==> src/rtl/lsu_align.sv <==
// Load/store alignment unit in front of a word-wide data memory with combinational read.
// Define LSU_MISALIGN_SPLIT_EN to split word-crossing accesses into two word accesses (HI state).
module lsu_align #(
    parameter logic [31:0] DMEM_BASE = 32'h1001_0000,
    parameter logic [31:0] DMEM_SIZE = 32'h0000_1000
) (
    input  logic        clk,
    input  logic        rst,
    input  logic        req_valid,
    output logic        req_ready,
    input  logic        req_we,
    input  logic [1:0]  req_size,
    input  logic        req_unsigned,
    input  logic [31:0] req_addr,
    input  logic [31:0] req_wdata,
    output logic        resp_valid,
    output logic [31:0] resp_rdata,
    output logic        resp_err,
    output logic [31:0] mem_addr,
    output logic [31:0] mem_wdata,
    output logic        mem_we,
    input  logic [31:0] mem_rdata
);

`ifdef LSU_MISALIGN_SPLIT_EN
    typedef enum logic {StIdle, StHi} state_e;
`else
    typedef enum logic {StIdle} state_e;
`endif

    state_e state_q;

    logic [1:0]  off;
    logic [2:0]  nbytes;
    logic [3:0]  size_mask;
    logic [7:0]  lane_mask;
    logic [31:0] last_addr;
    logic        in_range;
    logic        crossing;
    logic        illegal;
    logic [31:0] wdata_lo;
    logic [31:0] load_data;

`ifdef LSU_MISALIGN_SPLIT_EN
    logic [31:0] wdata_hi;
    logic [31:0] addr_hi_q;
    logic [31:0] lo_q;
    logic [31:0] wdata_hi_q;
    logic [3:0]  mask_hi_q;
    logic [1:0]  off_q;
    logic [1:0]  size_q;
    logic        uns_q;
    logic        we_q;
`endif

    function automatic logic [31:0] merge(input logic [31:0] old, input logic [31:0] src,
                                          input logic [3:0] mask);
        logic [31:0] res;
        for (int k = 0; k < 4; k++) begin
            res[8*k +: 8] = mask[k] ? src[8*k +: 8] : old[8*k +: 8];
        end
        return res;
    endfunction

    function automatic logic [31:0] extend(input logic [1:0] size, input logic uns,
                                           input logic [31:0] raw);
        case (size)
            2'b00:   return uns ? {24'd0, raw[7:0]} : {{24{raw[7]}}, raw[7:0]};
            2'b01:   return uns ? {16'd0, raw[15:0]} : {{16{raw[15]}}, raw[15:0]};
            default: return raw;
        endcase
    endfunction

    assign off = req_addr[1:0];

    always_comb begin
        case (req_size)
            2'b00:   begin size_mask = 4'b0001; nbytes = 3'd1; end
            2'b01:   begin size_mask = 4'b0011; nbytes = 3'd2; end
            default: begin size_mask = 4'b1111; nbytes = 3'd4; end
        endcase
    end

    // Lanes 7:4 of the shifted mask are the bytes that spill into the next word.
    assign lane_mask = {4'b0000, size_mask} << off;
    assign crossing  = |lane_mask[7:4];
    assign last_addr = req_addr + {29'd0, nbytes} - 32'd1;
    // Offset compares are wrap-safe; the last >= first term rejects accesses wrapping past 2^32.
    assign in_range  = ((req_addr - DMEM_BASE) < DMEM_SIZE)
                     && ((last_addr - DMEM_BASE) < DMEM_SIZE)
                     && (last_addr >= req_addr);

`ifdef LSU_MISALIGN_SPLIT_EN
    assign illegal  = (req_size == 2'b11) || !in_range;
    assign wdata_hi = req_wdata >> (6'd32 - {1'b0, off, 3'b000});
`else
    assign illegal  = (req_size == 2'b11) || !in_range || crossing;
`endif

    assign wdata_lo = req_wdata << {off, 3'b000};

    always_comb begin
        req_ready = ~rst;
        mem_addr  = {req_addr[31:2], 2'b00};
        mem_wdata = merge(mem_rdata, wdata_lo, lane_mask[3:0]);
        mem_we    = req_valid & req_we & ~illegal & ~rst;
        load_data = extend(req_size, req_unsigned, mem_rdata >> {off, 3'b000});
`ifdef LSU_MISALIGN_SPLIT_EN
        if (state_q == StHi) begin
            req_ready = 1'b0;
            mem_addr  = addr_hi_q;
            mem_wdata = merge(mem_rdata, wdata_hi_q, mask_hi_q);
            mem_we    = we_q & ~rst;
            // Upper bytes of the latched low word joined with lanes 0.. of the high word.
            load_data = extend(size_q, uns_q, (lo_q >> {off_q, 3'b000})
                               | (mem_rdata << (6'd32 - {1'b0, off_q, 3'b000})));
        end
`endif
    end

    always_ff @(posedge clk or posedge rst) begin
        if (rst) begin
            state_q    <= StIdle;
            resp_valid <= 1'b0;
            resp_err   <= 1'b0;
            resp_rdata <= 32'd0;
`ifdef LSU_MISALIGN_SPLIT_EN
            addr_hi_q  <= 32'd0;
            lo_q       <= 32'd0;
            wdata_hi_q <= 32'd0;
            mask_hi_q  <= 4'd0;
            off_q      <= 2'd0;
            size_q     <= 2'd0;
            uns_q      <= 1'b0;
            we_q       <= 1'b0;
`endif
        end else begin
            resp_valid <= 1'b0;
            resp_err   <= 1'b0;
            resp_rdata <= 32'd0;
            case (state_q)
                StIdle: begin
                    if (req_valid) begin
                        if (illegal) begin
                            resp_valid <= 1'b1;
                            resp_err   <= 1'b1;
                        end
`ifdef LSU_MISALIGN_SPLIT_EN
                        else if (crossing) begin
                            state_q    <= StHi;
                            addr_hi_q  <= {req_addr[31:2] + 30'd1, 2'b00};
                            lo_q       <= mem_rdata;
                            wdata_hi_q <= wdata_hi;
                            mask_hi_q  <= lane_mask[7:4];
                            off_q      <= off;
                            size_q     <= req_size;
                            uns_q      <= req_unsigned;
                            we_q       <= req_we;
                        end
`endif
                        else begin
                            resp_valid <= 1'b1;
                            resp_rdata <= req_we ? 32'd0 : load_data;
                        end
                    end
                end
`ifdef LSU_MISALIGN_SPLIT_EN
                StHi: begin
                    state_q    <= StIdle;
                    resp_valid <= 1'b1;
                    resp_rdata <= we_q ? 32'd0 : load_data;
                end
`endif
                default: state_q <= StIdle;
            endcase
        end
    end

endmodule

==> config.mk <==
export PLATFORM = asap7
export DESIGN_NAME = lsu_align
export DESIGN_NICKNAME = d
export VERILOG_FILES = /design/src/rtl/lsu_align.sv
export SDC_FILE = /design/constraint.sdc
export NUM_CORES = 1
export LEC_CHECK = 0
export BUFFER_PORTS_ARGS = -buffer_cell BUFx2_ASAP7_75t_R
export CAP_MARGIN = 20
export CELL_PAD_IN_SITES_DETAIL_PLACEMENT = 0
export CELL_PAD_IN_SITES_GLOBAL_PLACEMENT = 1
export CORE_ASPECT_RATIO = 0.75
export CORE_MARGIN = 1
export CORE_UTILIZATION = 30
export CORNER = BC
export DETAILED_ROUTE_END_ITERATION = 10
export GPL_TIMING_DRIVEN = 0
export HOLD_SLACK_MARGIN = 2.0
export PLACE_DENSITY = 0.8
export SLEW_MARGIN = 20
export SYNTH_ARGS = -nofsm -noshare
export SYNTH_HDL_FRONTEND = slang
export SYNTH_SLANG_ARGS = --single-unit
export TNS_END_PERCENT = 1
==> constraint.sdc <==
# times in ps, capacitances in fF
create_clock -name clk -period 170 [get_ports clk]
set_input_delay 25.5 -clock clk [delete_from_list [all_inputs] [get_ports clk]]
set_output_delay 25.5 -clock clk [all_outputs]
set_load 1 [all_outputs]
# Yosys cells after proc, flatten, opt, wreduce, memory -nomap -nowiden
# Index checks and enable logic that the tools add are counted.
# op_classes
n_addsub,4
n_mul,0
div,0
magnitude_cmp,3
n_eq_ne,2
shift,3
n_mux,15
bitwise_logic,5
reduce_logical,7
# op_table
cell,n
$mux 32,5
$lt 32x13->1 const B,2
$pmux 32 s2,1
$sub 32x29->32 const B,2
$add 32x3->32,1
$ge 32x32->1,1
$mux 8,4
$shl 32x5->32,1
$shr 32x5->32,1
$sub 32x1->32 const B,1
$pmux 4 s2,1
$shl 4x2->8,1
$pmux 3 s2,1
$reduce_or 4->1,1
$and 1x1->1,3
$mux 1,3
$eq 2x1->1 const B,1
$eq 2x2->1 const B,1
$logic_and 1x1->1,2
$logic_not 2->1,1
$logic_or 1x1->1,2
$not 1->1,2
$logic_not 1->1,1
# totals
ff_bits,34
latch_bits,0
ramBits,0
romBits,0
inputBits,103
out_inout_bits,100
word_cells,42
mem_count,0

# Logic depth before layout (Yosys ltp)
# depth
depth_word,14
mapped_depth,8
depth_no_buf,5

# Worst setup path before layout
# Ideal clock, no wire load.
# synth_timing
kind,input -> register
start,input port req_addr[22]
end,register resp_rdata[2]
setup_time_ps,14.8
t_arrival_ps,171.0
t_required_ps,155.2
setup_slack_ps,-15.8
path_stages,6
n_path_buf,1
path_cell_list,OR4x1 > OR4x1 > AOI221x1 > AND5x2 > BUFx6f > OA211x2
# synth_between
elab_chain_cells,11
word_cells_on_any_way,14
classes_between,4 x add/sub; 3 x order compare; 2 x mux; 5 x reduce/logical
# synth_lines
element,line,text
"start, declared",14,"input logic [31:0] req_addr,"
$add 32x3->32,87,"assign last_addr = req_addr + {29'd0, nbytes} - 32'd1;"
$sub 32x1->32,87,
$sub 32x29->32,90,&& ((last_addr - DMEM_BASE) < DMEM_SIZE)
$lt 32x13->1,90,
$logic_and 1x1->1,90,
$logic_and 1x1->1 *,91,&& (last_addr >= req_addr);
$logic_not 1->1 *,97,assign illegal = (req_size == 2'b11) || !in_range || crossing;
$logic_or 1x1->1 * (2 in a row),97,
$mux 32 *,144,if (illegal) begin
$mux 32 *,143,if (req_valid) begin
"end signal, assigned",163,resp_rdata <= req_we ? 32'd0 : load_data;
"end, declared",17,"output logic [31:0] resp_rdata,"
# Every way passes the cells marked *; elsewhere a longest branch is shown, timed or not.

# Final worst setup path
# layout_timing
start,input port req_addr[19]
end,output port mem_we
# layout_between
elab_chain_cells,12
word_cells_on_any_way,15
classes_between,4 x add/sub; 3 x order compare; 3 x bitwise; 5 x reduce/logical
# layout_lines
element,line,text
$add 32x3->32,87,
$sub 32x1->32,87,
$sub 32x29->32,90,
$lt 32x13->1,90,
$logic_and 1x1->1,90,
$logic_and 1x1->1 *,91,
$logic_not 1->1 *,97,
$logic_or 1x1->1 * (2 in a row),97,
$not 1->1 *,106,mem_we = req_valid & req_we & ~illegal & ~rst;
$and 1x1->1 * (2 in a row),106,
"end, declared",21,"output logic mem_we,"
# Marks and branches as above.

==> run_results.csv <==
group,metric,value,unit
status,status,"complete, but fails checks",
status,violations,"negative setup slack",
floorplan,start_util,0.3095,
placed_design,io_buffers,189,
clocking,cts_max_level,2,
grt,grt_max_degree,37,
synth,avgSynthCellArea,0.1085,um2
cells_and_area,instances_no_fill,748,
drt,drtIter0Drc,161,
timing,fmax,5.017,GHz
floorplan,die_width,16.45,um
timing,setup_viol,28,
cells_and_area,final_cell_area,68.51,um2
critical_path,critPathMaxFanout,3,
power_and_ir_drop,internal-power,482.0,uW
grt,grt_pass1_wl,2.368,mm
synth,synthTopCellsByArea,"DFFASRHQNx1, AO21x1, OA211x2",
power_and_ir_drop,power_frac_seq,0.216,
critical_path,critPathLaunchType,"input port",
critical_path,end_kind,"output port",
critical_path,path_cells,"BUFx4f, OR4x1, OR3x1, XOR2x2, AND4x1, AND4x1, BUFx3",
synth,ys_async_sr_fraction,1.000,
synth,synth_top_area_cell,"DFFASRHQNx1",
power_and_ir_drop,p_per_area,11290,mW/mm2
cells_and_area,area_growth_syn_to_layout,45.80,%
critical_path,cp.buffers_inverters,2,
synth,synth_area,46.99,um2
timing,worst-slew-pin-transition,113.4,ps
power_and_ir_drop,sw_frac_of_total,0.3766,
timing,layout_min_cycle_time,199.3,ps
drt,wirelength,1.609,mm
cells_and_area,final_cell_mix,"BUFx2, AO21x1, INVx1, AND2x2, OA21x2",
cells_and_area,diodes,0,
timing,hold_ws,5.031,ps
timing,worst_slack,-29.31,ps
clocking,clk_pin_slew,16,ps
clocking,cts_inserted_buffers,5,
timing,rsz0062_at_grt,"true",
clocking,cts_root_buffer,"BUFx4",
floorplan,fp.dieH,12.84,um
grt,overflow,0,
timing,final-max-slew-violation-count,0,
floorplan,io_pins,203,
drt,route.detailed.drc,0,
critical_path,startpoint,"req_addr[19]",
synth,post-synth-top-area-fraction,0.2743,
synth,ys_types,29,
grt,track_usage,0.08877,
placed_design,dp_hpwl,1.369,mm
critical_path,path_delay_family,"simple AND/OR/NAND/NOR gates",
synth,ys_seq_elements,34,
critical_path,path_class,"input port to output port",
cells_and_area,nets,772,
critical_path,slowest_stage,"OR4x1",
job,drv_cap,0,
power_and_ir_drop,peakVddDrop,4.224,mV
placed_design,place.gp.congestion,0.5692,
floorplan,dieArea,211.2,um2
critical_path,critPathMostFrequentCell,"AND4x1",
clocking,tritoncts,"done",
floorplan,rows,39,
clocking,cts_max_path_buffers,2,
synth,postSynthCellCount,433,
drt,drtPass1Iterations,4,
synth,ys_warn_count,1,
power_and_ir_drop,comb_power_share,0.539,
cells_and_area,drive_above_1_share,0.6164,
drt,vias,4855,
placed_design,placedCellCount,734,
timing,final.setup.tns,-313.9,ps
drt,ant_nets,0,
critical_path,slowest_delay,30,ps
cells_and_area,final_common_cell,"BUFx2",
critical_path,arrival,174,ps
min_path,hp-class,"input port to asynchronous set/reset pin",
drt,vias_per_cell,6.491,
power_and_ir_drop,power.total,773.2,uW
timing,hold_violations,0,
placed_design,place_area,64.53,um2
power_and_ir_drop,clock_power_share,0.246,
synth,synthFlopType,"DFFASRHQNx1",
power_and_ir_drop,p_leak,40.22,nW
grt,grt_pass1_vias,4670,
clocking,clock_sinks,34,
timing,slew_headroom,0.6456,
drt,detail_route.wl_per_cell,2.151,um
synth,synth-seq-area-share,0.2743,
power_and_ir_drop,power.switching,291.2,uW
floorplan,core,151.8,um2
timing,min_period_over_period,1.172,
critical_path,required,145,ps
-- flip-flops by register name, indices dropped and copies added, names as in the netlist --
name,cells
resp_err,1
resp_rdata,32
resp_valid,1
-- final cells by class --
class / instances / area [um2]
plain buffers: 60 / 6.065
clock buffers: 5 / 0.5103
clock inverters: 3 / 0.2479
fillers: 871 / 83.31
inverters: 69 / 3.076
multi-input cells: 267 / 26.74
flip-flops and latches: 34 / 12.89
well taps: 78 / 2.274
tie cells: 36 / 1.575
repair buffers: 196 / 15.13
-- cells in the mapped netlist (3+ instances only) --
cell	instances
INVx1	69
AO21x1	68
BUFx2	55
AND2x2	46
OA21x2	43
OA211x2	40
DFFASRHQNx1	34
AND3x1	12
NAND2x1	11
OR2x2	10
NOR2x1	7
AO32x1	5
OR3x1	5
OR4x1	5
AO221x1	3
-- cell families (layout without fill, tap and decap cells) --
| kind of cell | after synthesis | in the layout | share of synthesized area |
|---|---|---|---|
| other | 2 | 36 | 0.001862 |
| DFF | 34 | 34 | 0.2743 |
| xor gates and xnor gates | 1 | 1 | 0.003413 |
| and+or+nand+nor | 99 | 99 | 0.1908 |
| buffers and inverters | 130 | 333 | 0.1644 |
| AOI/OAI and AO/OA | 167 | 167 | 0.3652 |
-- timing repair --
action | in CTS | in global routing
gates resized for setup | 78 | 7
setup endpoints to repair | 34 | 60
pin swaps | 23 | 3
setup buffers | 5 | 0
endpoints found under the hold margin | 2 | 0
hold buffers | 2 | 0
-- path summary, 6_finish.rpt --
kind,endpoint,slack (ps),depth (start not counted)
max,mem_we,-29,7
min,resp_rdata[1]$_DFF_PP0_,5,2
max in group asynchronous,resp_rdata[13]$_DFF_PP0_,139,2
min in group clk,resp_valid$_DFF_PP0_,8,3
-- per-layer routing --
layer,wire [um],GRT usage
M2,599,0.2065
M3,627,0.1483
M4,242,0.04483
M5,139,0.04268
M6,0,0
M7,0,0
-- stage by stage --
step                      setup WS [ps]  utilization
after floorplan                  -15.76            -
after global placement           -55.86       0.4250
after detailed placement         -57.02       0.4250
after CTS                        -29.46       0.4498
after global routing             -33.68       0.4513
final                            -29.31       0.4513
-- power groups by stage --
stage | combinational, mW | sequential [mW] | clock, mW
finish | 0.417 | 0.167 | 0.190
detailed placement | 0.383 | 0.172 | 0
global placement | 0.382 | 0.172 | 0
CTS | 0.415 | 0.167 | 0.191
floorplan | 0.239 | 0.172 | 0
global route | 0.433 | 0.167 | 0.201
(Power assumes the default switching activity.)
